<file path="src/rtl/neo_frame_loader.sv">
// Frame buffer feeding the NeoPixel strand controller: collects one RGB frame from a byte
// stream, replays it one colour per cycle over the load port, then requests a send.
module neo_frame_loader #(
    parameter int unsigned NUM_PIXELS = 5,
    parameter int unsigned PIX_W      = 3
) (
    input  logic             clock,
    input  logic             reset_n,
    input  logic             in_valid,
    input  logic             in_sof,
    input  logic [7:0]       in_data,
    output logic             in_ready,
    input  logic             ready_to_load,
    input  logic             ready_to_send,
    output logic             load_color,
    output logic [1:0]       color_index,
    output logic [PIX_W-1:0] pixel_index,
    output logic [7:0]       color_level,
    output logic             send_it,
    output logic             frame_err,
    output logic [7:0]       frames_sent
);

    localparam int unsigned FrameBytes = 3 * NUM_PIXELS;
    localparam int unsigned PtrW       = $clog2(FrameBytes);

    typedef enum logic [1:0] {
        StFill = 2'b00,
        StLoad = 2'b01,
        StSend = 2'b10
    } state_e;

    state_e          state_q, state_d;
    logic [PtrW-1:0] wr_ptr_q, wr_ptr_d;
    logic [PtrW-1:0] rd_ptr_q, rd_ptr_d;
    logic            frame_err_q, frame_err_d;
    logic [7:0]      frames_sent_q, frames_sent_d;
    logic [7:0]      frame_buf [FrameBytes];

    logic            accept;
    logic            last_write;
    logic            last_read;
    logic            buf_we;
    logic [PtrW-1:0] buf_waddr;

    assign accept     = in_valid && in_ready;
    assign last_write = accept && !in_sof && (wr_ptr_q == PtrW'(FrameBytes - 1));
    assign last_read  = load_color && (rd_ptr_q == PtrW'(FrameBytes - 1));

    // State register
    always_ff @(posedge clock or negedge reset_n) begin
        if (!reset_n) begin
            state_q <= StFill;
        end else begin
            state_q <= state_d;
        end
    end

    // Next-state logic; the unused encoding recovers to StFill
    always_comb begin
        state_d = state_q;
        case (state_q)
            StFill:  if (last_write)    state_d = StLoad;
            StLoad:  if (last_read)     state_d = StSend;
            StSend:  if (ready_to_send) state_d = StFill;
            default: state_d = StFill;
        endcase
    end

    // Handshake outputs follow the controller's ready inputs in the same cycle
    always_comb begin
        in_ready   = 1'b0;
        load_color = 1'b0;
        send_it    = 1'b0;
        case (state_q)
            StFill:  in_ready   = 1'b1;
            StLoad:  load_color = ready_to_load;
            StSend:  send_it    = ready_to_send;
            default: ;
        endcase
    end

    // Write side: an sof byte always restarts the frame at slot 0
    always_comb begin
        wr_ptr_d    = wr_ptr_q;
        frame_err_d = 1'b0;
        buf_we      = 1'b0;
        buf_waddr   = wr_ptr_q;
        if (accept) begin
            if (in_sof) begin
                buf_we      = 1'b1;
                buf_waddr   = '0;
                wr_ptr_d    = PtrW'(1);
                frame_err_d = (wr_ptr_q != '0);
            end else if (wr_ptr_q == '0) begin
                frame_err_d = 1'b1;
            end else begin
                buf_we   = 1'b1;
                wr_ptr_d = last_write ? '0 : wr_ptr_q + PtrW'(1);
            end
        end
    end

    always_comb begin
        rd_ptr_d = rd_ptr_q;
        if (load_color) begin
            rd_ptr_d = last_read ? '0 : rd_ptr_q + PtrW'(1);
        end
        frames_sent_d = frames_sent_q + 8'(send_it);
    end

    always_ff @(posedge clock or negedge reset_n) begin
        if (!reset_n) begin
            wr_ptr_q      <= '0;
            rd_ptr_q      <= '0;
            frame_err_q   <= 1'b0;
            frames_sent_q <= '0;
        end else begin
            wr_ptr_q      <= wr_ptr_d;
            rd_ptr_q      <= rd_ptr_d;
            frame_err_q   <= frame_err_d;
            frames_sent_q <= frames_sent_d;
        end
    end

    always_ff @(posedge clock) begin
        if (buf_we) begin
            frame_buf[buf_waddr] <= in_data;
        end
    end

    // Byte order is R,G,B per pixel; the controller codes G as 10 and B as 01
    always_comb begin
        color_index = 2'b00;
        pixel_index = '0;
        color_level = '0;
        if (state_q == StLoad) begin
            pixel_index = PIX_W'(rd_ptr_q / PtrW'(3));
            color_level = frame_buf[rd_ptr_q];
            case (rd_ptr_q % PtrW'(3))
                PtrW'(0): color_index = 2'b00;
                PtrW'(1): color_index = 2'b10;
                default:  color_index = 2'b01;
            endcase
        end
    end

    assign frame_err   = frame_err_q;
    assign frames_sent = frames_sent_q;

endmodule

</file>
<file path="config.mk">
export PLATFORM = ihp-sg13g2
export DESIGN_NAME = neo_frame_loader
export DESIGN_NICKNAME = d
export VERILOG_FILES = /design/src/rtl/neo_frame_loader.sv
export SDC_FILE = /design/constraint.sdc
export NUM_CORES = 1
export LEC_CHECK = 0
export ABC_AREA = 1
export BUFFER_PORTS_ARGS = -buffer_cell sg13g2_buf_4
export CELL_PAD_IN_SITES_DETAIL_PLACEMENT = 0
export CELL_PAD_IN_SITES_GLOBAL_PLACEMENT = 1
export CORE_ASPECT_RATIO = 1.4
export CORE_MARGIN = 20
export CORE_UTILIZATION = 48
export DETAILED_ROUTE_END_ITERATION = 10
export PLACE_DENSITY_LB_ADDON = 0.15
export SLEW_MARGIN = 20
export SYNTH_ARGS = -nofsm -noshare
export SYNTH_HDL_FRONTEND = slang
export SYNTH_SLANG_ARGS = --single-unit
</file>
<file path="constraint.sdc">
create_clock -name clock -period 2.13 [get_ports clock]
set_input_delay 0.213 -clock clock [delete_from_list [all_inputs] [get_ports clock]]
set_output_delay 0.213 -clock clock [all_outputs]
set_load 0.1 [all_outputs]
</file>
==> results.cfg, run 1 <==
[status]
outcome = finished with violations
violations = fanout limit

[cts]
cts_buffer_depth = 3
clk_transition_reported_paths_ns = 0.03
clock_sinks = 139
cts_tree = built
clock_latency_ns = 0.37
htreeDepth = 5
cts_root_buffer = buf_8
cts_buffers = 49

[sta]
min_period_ns = 1.98
max_slew.worst_pin.slew_ns = 0.344
max-slew-margin-rel = 0.863
hold_slack_ns = 0.0497
skew_ns = 0.00684
finalSetupTns_ns = 0
hold_viol = 0
drv_fanout = 1
max_freq_mhz = 504
drv_slew = 0
finalSetupViolations = 0
period_share = 0.931
rsz0062_at_grt = no

[worst_setup_path]
path_class = reg2out
crit_fanout = 8
cp.arrival_ns = 1.77
cp.required_ns = 1.92
rr_startpoint = state_q[1]$_DFFE_PN0P_
crit_path_start_kind = flop
worst_setup_path_end_kind = output port
crit_start = rd_ptr_q[1]$_DFFE_PN0P_

[route]
finalWirelength_um = 25400
routed-via-count = 5789
ant_nets = 0
wl_per_cell_um = 25.7
drc = 0
detail_route.vias_per_cell = 5.87
drt_iter0_markers = 309
dr.pass1.iters = 5

[global_route]
grt_first_pass_wirelength_um = 39200
grt_overflow = 0
antenna_found_initial = 0
grtUsageTotal = 0.0874
grt_max_degree = 17
grt_pass1_vias = 5692

[die]
ios = 39
die_w_um = 174
core-area_um2 = 24300
initial_core_util = 0.498
die_height_um = 228
rows = 48
fp.dieArea_um2 = 39700
n_tap_cell = 0

[layout]
fin_area_um2 = 15100
drive_gt1_frac = 0.116
fin_nets = 992
antennaDiodeCount = 0
area_delta_synth_final_pct = 25.0
final_common_cell = nand2_1
final_cell_mix = nand2_1, o21ai_1, dfrbpq_1, tiehi, buf_1

[synthesis]
synth-warning-count = 1
synth_largest_area_cell = dfrbpq_1
synth_seq_area_share = 0.563
syn_inst = 749
synth_top_area_share = 0.563
syn_area_per_cell_um2 = 16.1
ys_ff_latch = 139
yosys-top-cells-area = dfrbpq_1, o21ai_1, nand2_1
syn_area_um2 = 12100
synth_cell_types = 28

[placement]
place.gp.congestion = 0.511
place_hpwl_um = 18900
numPortBuffers = 38
place_area_um2 = 13500

[pwr]
power_density_nw_per_um2 = 729
p_leak_nw = 662
max-vdd-ir-drop_mv = 11.3
power_w = 0.0110

[min_path]
hold_path_class = in2async

[flow_run]
drv_cap = 0
[metrics by stage]
stage          setup slack [ns]   util  cells
2_1_floorplan             0.481      -    868
3_3_place_gp              0.422  0.556    925
3_5_place_dp              0.406  0.556    925
4_1_cts                 0.00895  0.620    985
5_1_grt                  0.0108  0.622    987
6_report                  0.147  0.622    987
[layer usage]
metal / wire length, um / part of all wire / track usage / vias up
Metal2: 13300 / 0.52 / 0.230 / 2668
Metal5: 0 / 0 / 0 / -
Metal4: 1230 / 0.048 / 0.00206 / 0
Metal1: - / - / - / 2962
Metal3: 10900 / 0.43 / 0.130 / 159
[synth_stat cells]
| library cell | n |
|---|---|
| buf_4 | 12 |
| nand3b_1 | 1 |
| and2_1 | 2 |
| a21o_1 | 1 |
| buf_2 | 10 |
| a22oi_1 | 24 |
| nand2_2 | 7 |
| nand3_1 | 53 |
| nor2b_1 | 2 |
| nor3_2 | 3 |
| nor2_2 | 3 |
| buf_1 | 26 |
| inv_2 | 3 |
| nor3_1 | 3 |
| xor2_1 | 2 |
| buf_8 | 3 |
| nand2_1 | 152 |
| tiehi | 1 |
| o21ai_1 | 151 |
| nand2b_1 | 52 |
| inv_1 | 36 |
| nor2_1 | 23 |
| xnor2_1 | 2 |
| dfrbpq_1 | 139 |
| nor4_2 | 2 |
| nand4_1 | 2 |
| nor4_1 | 1 |
| a21oi_1 | 33 |
[state kept, by name, summed over array words and instances, names as in the netlist]
signal and flops:
frame_buf 120, frames_sent 8, rd_ptr_q 4, wr_ptr_q 4, state_q 2, frame_err 1
[cell type report]
class | instances | area (um^2)
Timing Repair Buffer | 110 | 1100
Sequential cell | 139 | 6810
Tie cell | 120 | 871
Clock inverter | 11 | 59.9
Clock buffer | 49 | 1500
Multi-Input combinational cell | 519 | 4550
Fill cell | 1288 | 9180
Inverter | 39 | 220
[worst paths after layout]
check	slack [ns]	depth (start not counted)	end
setup / recovery	0.15	9	color_level[7]
hold / removal	0.05	1	frames_sent[4]$_DFF_PN0_
setup reg to reg	0.54	6	frame_buf[3][5]$_DFFE_PP_
hold reg to reg	0.29	2	frame_buf[12][0]$_DFFE_PP_
max in group asynchronous	1.56	3	rd_ptr_q[0]$_DFFE_PN0P_
min in group clock	0.06	3	state_q[1]$_DFFE_PN0P_
[report_power, final]
part | internal, W | total [W] | switching, W
sequential | 0.00480 | 0.00514 | 0.000343
clock | 0.00224 | 0.00320 | 0.000962
combinational | 0.000912 | 0.00267 | 0.00176
total | 0.00795 | 0.0110 | 0.00306
[kinds of logic (layout without fill, tap and decap cells)]
logic type | after synthesis | in the layout | synth area share
AO/OA/AOI/OAI | 209 | 209 | 0.161
XOR/XNOR | 4 | 4 | 0.00480
buffers and inverters | 90 | 209 | 0.0614
flip-flops | 139 | 139 | 0.563
other | 1 | 120 | 0.000600
AND/OR/NAND/NOR | 306 | 306 | 0.209
[timing repair]
| action | CTS | global route |
|---|---|---|
| endpoints found under the hold margin | 0 | 0 |
| resized for setup | 0 | 8 |
| setup endpoints to repair | 0 | 8 |
| hold buffers | 0 | 0 |
| setup buffers | 0 | 2 |
[critical path: stages, from the launching register on]
cell and delay (ns):
dfrbpq_1 0.26, inv_1 0.08, nor2_2 0.10, buf_1 0.11
buf_1 0.18, a22oi_1 0.13, nand3_1 0.06, nand3_1 0.13
a21oi_1 0.15, buf_4 0.21
Power figures use the tool's default switching activity.
==> run 2: changes to the inputs <==
- REMOVE_ABC_BUFFERS: not set -> 1
==> results.cfg, run 2 (synthesis results as in run 1) <==
[route]
wl_metal2_um = 14000
drt_iter0_markers = 295
wl_metal4_um = 931
detail_route.vias_per_cell = 5.73
routed-via-count = 5689
ant_nets = 0
dr.pass1.iters = 4
finalWirelength_um = 25200
dr_wl_metal3_um = 10200
drc = 0
wl_per_cell_um = 25.4

[min_path]
hold_path_class = in2reg
holdPathStages = 3

[global_route]
grt_first_pass_wirelength_um = 38700
grt_pass1_vias = 5666
grt_max_degree = 17
grt_overflow = 0
grtUsageTotal = 0.0864
antenna_found_initial = 0

[cts]
cts_buffers = 49
cts_root_buffer = buf_8
clk_transition_reported_paths_ns = 0.03
clock_latency_ns = 0.37
clock_sinks = 139
cts_buffer_depth = 3
htreeDepth = 5
cts_tree = built

[die]
rows = 48
n_tap_cell = 0
initial_core_util = 0.498
fp.dieArea_um2 = 39700
die_w_um = 174
core-area_um2 = 24300
ios = 39
die_height_um = 228

[layout]
antennaDiodeCount = 0
drive_gt1_frac = 0.111
fin_nets = 998
top_register = frame_buf
final_common_cell = nand2_1
final_cell_mix = nand2_1, o21ai_1, dfrbpq_1, tiehi, buf_1
area_delta_synth_final_pct = 25.1
largest_reg_flops = 120
fin_area_um2 = 15100

[worst_setup_path]
cp.arrival_ns = 1.75
crit_fanout = 8
crit_chain = inv_2, nor2_2, buf_2, buf_1, a22oi_1, o21ai_1, a21oi_1, a21oi_1, buf_4
rr_worst_depth = 6
cp_slowest_stage_delay_ns = 0.26
worst_setup_path_end_kind = output port
cpMostUsedCell = a21oi_1
cp.required_ns = 1.92
crit_path_start_kind = flop
path_class = reg2out
worst_path_max_delay_cell = dfrbpq_1

[placement]
place.gp.congestion = 0.519
dpl_worst_slack_ns = 0.445
place_hpwl_um = 19200
numPortBuffers = 38
place_area_um2 = 13500

[sta]
max_slew.worst_pin.slew_ns = 0.432
layout_setup_ws_ns = 0.164
skew_ns = 0.0177
period_share = 0.923
drv_slew = 0
rsz0062_at_grt = no
hold_viol = 0
drv_fanout = 1
finalSetupViolations = 0
min_period_ns = 1.97
max_freq_mhz = 509
max-slew-margin-rel = 0.828

[pwr]
power_density_nw_per_um2 = 723
max-vdd-ir-drop_mv = 20.9
p_leak_nw = 669

[flow_run]
drv_cap = 0

[status]
outcome = finished with violations
violations = fanout limit
## run 2: cell count changes in the layout (fill, tap and decap cells not counted), sizes merged
cell / delta
buf: +5
dlygate4sd3: +1
## run 2: worst paths after layout
path                                           start                         to  slack, ns
setup / recovery             rd_ptr_q[1]$_DFFE_PN0P_             color_level[2]       0.16
hold / removal                                in_sof        frame_err$_DFF_PN0_       0.05
setup reg to reg              state_q[1]$_DFFE_PN0P_  frame_buf[7][2]$_DFFE_PP_       0.63
hold reg to reg            frame_buf[1][6]$_DFFE_PP_  frame_buf[1][6]$_DFFE_PP_       0.29
max in group asynchronous                    reset_n     state_q[1]$_DFFE_PN0P_       1.19
min in group asynchronous                    reset_n   frames_sent[2]$_DFF_PN0_       0.42
## run 2: cell type report
| type | instances | area, um^2 |
|---|---|---|
| Clock buffer | 49 | 1500 |
| Clock inverter | 11 | 59.9 |
| Fill cell | 1264 | 9170 |
| Inverter | 39 | 221 |
| Multi-Input combinational cell | 519 | 4530 |
| Sequential cell | 139 | 6810 |
| Tie cell | 120 | 871 |
| Timing Repair Buffer | 116 | 1130 |
## run 2: what timing repair did
item | CTS | global route
setup buffers | 0 | 4
gates resized for setup | 0 | 3
setup endpoints to repair | 0 | 6
hold buffers | 0 | 1
hold endpoints to repair | 0 | 2
## run 2: critical path, delay by kind of cell, from the launching register on
kind	cells	cell delay [ns]
compound gates	4	0.38
simple gates	1	0.15
flops	1	0.26
buf+inv	4	0.59
## run 2: through the flow
stage	hold slack [ns]	std cells	total power [W]	setup TNS (ns)	utilization
finish	0.0491	993	0.0109	0	0.623
global route	0.00275	993	0.0115	0	0.623
CTS	0.0301	988	0.0110	0	0.621
detailed placement	0.279	928	0.00774	0	0.556
global placement	0.276	928	0.00769	0	0.556
floorplan	0.266	817	0.00684	-0.560	-
## run 2: report_power, final
group          internal (W)  switching, W  total, W
clock network       0.00224      0.000947   0.00319
registers           0.00480      0.000361   0.00516
logic              0.000891       0.00171   0.00260
total               0.00793       0.00302    0.0109
## run 2: per-layer routing
metal | GRT usage | vias up | share of wire
Metal1 | - | 2980 | -
Metal2 | 0.237 | 2580 | 0.56
Metal3 | 0.123 | 126 | 0.41
Metal4 | 0 | 3 | 0.037
Metal5 | 0 | - | 0.00095
==> run 3: changes to the inputs <==
- CTS_CLUSTER_SIZE: not set -> 4
- RECOVER_POWER: not set -> 50
==> results.cfg, run 3 (synthesis results as in run 1) <==
[status]
outcome = finished with violations
violations = fanout limit

[cts]
cts_tree = built
cts_buffer_depth = 3
clock_latency_ns = 0.37
cts_buffers = 49
clk_transition_reported_paths_ns = 0.03
cts_root_buffer = buf_8
htreeDepth = 5
clock_sinks = 139

[flow_run]
drv_cap = 0

[sta]
max-slew-margin-rel = 0.768
max_freq_mhz = 510
drv_fanout = 1
hold_viol = 0
rsz0062_at_grt = no
min_period_ns = 1.96
skew_ns = 0.0168
drv_slew = 0
max_slew.worst_pin.slew_ns = 0.581
finalSetupTns_ns = 0
layout_setup_ws_ns = 0.169
period_share = 0.921
finalSetupViolations = 0

[pwr]
internal_power_w = 0.00791
switching_power_w = 0.00301
max-vdd-ir-drop_mv = 20.9
clkPwrFrac = 0.292
sequentialPowerShare = 0.472
sw_frac_of_total = 0.275
power_density_nw_per_um2 = 728
comb_power_share = 0.236
power_w = 0.0109
p_leak_nw = 674

[die]
n_tap_cell = 0
die_w_um = 174
die_height_um = 228
rows = 48
ios = 39
initial_core_util = 0.498
core-area_um2 = 24300
fp.dieArea_um2 = 39700

[worst_setup_path]
rr_worst_depth = 6
worst_setup_path_end_kind = output port
rr_startpoint = state_q[1]$_DFFE_PN0P_
cp.required_ns = 1.92
cp.arrival_ns = 1.75
crit_path_start_kind = flop
crit_fanout = 8
r2r_end = frame_buf[7][2]$_DFFE_PP_
path_class = reg2out
r2r_setup_slack_ns = 0.30

[layout]
instances_no_fill = 993
area_delta_synth_final_pct = 24.0
drive_gt1_frac = 0.0926
top_register = frame_buf
largest_reg_flops = 120
antennaDiodeCount = 0
fill_cells = 1276
final_cell_mix = nand2_1, o21ai_1, dfrbpq_1, tiehi, buf_1
final_util = 0.617
fin_nets = 998
final_common_cell = nand2_1

[placement]
dp.cells = 928
dpl_worst_slack_ns = 0.445
numPortBuffers = 38
place_hpwl_um = 19200
place.gp.congestion = 0.519

[min_path]
hold_path_class = in2reg
worstHoldEndpoint = frame_err$_DFF_PN0_
holdPathStages = 3
hp-start = in_sof

[route]
wl_per_cell_um = 25.3
routed-via-count = 5706
drt_iter0_markers = 315
ant_nets = 0
detail_route.vias_per_cell = 5.75
dr.pass1.iters = 4
finalWirelength_um = 25100
drc = 0

[global_route]
use_metal2 = 0.237
busiest_layer = Metal2
antenna_found_initial = 0
grt_use_metal3 = 0.123
grt_max_degree = 17
grt_first_pass_wirelength_um = 38700
grt_overflow = 0
grtUsageTotal = 0.0864
grt_pass1_vias = 5666
metal4_usage = 0
==> run 3: cell count changes in the layout (fill, tap and decap cells not counted) <==
| cell | previous run | this run |
|---|---|---|
| nor3_2 | 3 | 0 |
| buf_4 | 38 | 26 |
| nor4_2 | 2 | 0 |
| nor3_1 | 3 | 6 |
| nor4_1 | 1 | 3 |
| nand2_2 | 7 | 6 |
| buf_1 | 75 | 87 |
| nand2_1 | 152 | 153 |
==> run 3: layout make-up <==
type                            count  area, um^2  share of cell area
Clock buffer                       49        1500               0.100
Clock inverter                     11        59.9             0.00399
Inverter                           39         221              0.0148
Multi-Input combinational cell    519        4490               0.299
Sequential cell                   139        6810               0.454
Tie cell                          120         871              0.0581
Timing Repair Buffer              116        1040              0.0696
==> run 3: power by group through the flow <==
stage          combinational [W]  clock (W)  sequential (W)
2_1_floorplan            0.00170          0         0.00513
3_3_place_gp             0.00251          0         0.00517
3_5_place_dp             0.00256          0         0.00518
4_1_cts                  0.00258    0.00322         0.00516
5_1_grt                  0.00286    0.00334         0.00523
6_report                 0.00258    0.00319         0.00516
==> run 3: metrics by stage <==
step	hold slack (ns)	area (um^2)
after global routing	-0.00361	15000
after global placement	0.276	13500
after floorplan	0.266	12400
final	0.0408	15000
after CTS	0.0301	15100
after detailed placement	0.279	13500
==> run 3: repair_timing <==
action,4_1_cts,5_1_grt
hold buffers,0,1
endpoints found under the hold margin,0,2
setup buffers,0,4
endpoints found under the setup margin,0,6
resized for setup,0,3
==> run 3: how the worst max path moves through the flow <==
stage	to	slack, ns	depth (start not counted)	startpoint
3_3_place_gp	color_level[2]	0.48	9	rd_ptr_q[1]$_DFFE_PN0P_
6_report	color_level[2]	0.17	9	rd_ptr_q[1]$_DFFE_PN0P_
3_5_place_dp	color_level[2]	0.45	9	rd_ptr_q[1]$_DFFE_PN0P_
2_1_floorplan	color_index[0]	-0.40	3	rd_ptr_q[0]$_DFFE_PN0P_
4_1_cts	color_level[2]	0.05	9	rd_ptr_q[1]$_DFFE_PN0P_
5_1_grt	color_level[5]	0.03	8	rd_ptr_q[1]$_DFFE_PN0P_
==> run 3: worst max-delay path, cell delays in order, from the launching register on <==
cell and delay [ns]:
dfrbpq_1 0.26, inv_2 0.10, nor2_2 0.15, buf_2 0.16
buf_1 0.13, a22oi_1 0.12, o21ai_1 0.06, a21oi_1 0.07
a21oi_1 0.13, buf_4 0.20
==> run 3: routing by layer <==
| metal | part of all wire | wire [um] | up-vias |
|---|---|---|---|
| Metal4 | 0.029 | 733 | 4 |
| Metal1 | - | - | 2975 |
| Metal2 | 0.56 | 14100 | 2597 |
| Metal3 | 0.41 | 10200 | 130 |
| Metal5 | 0.00088 | 22 | - |
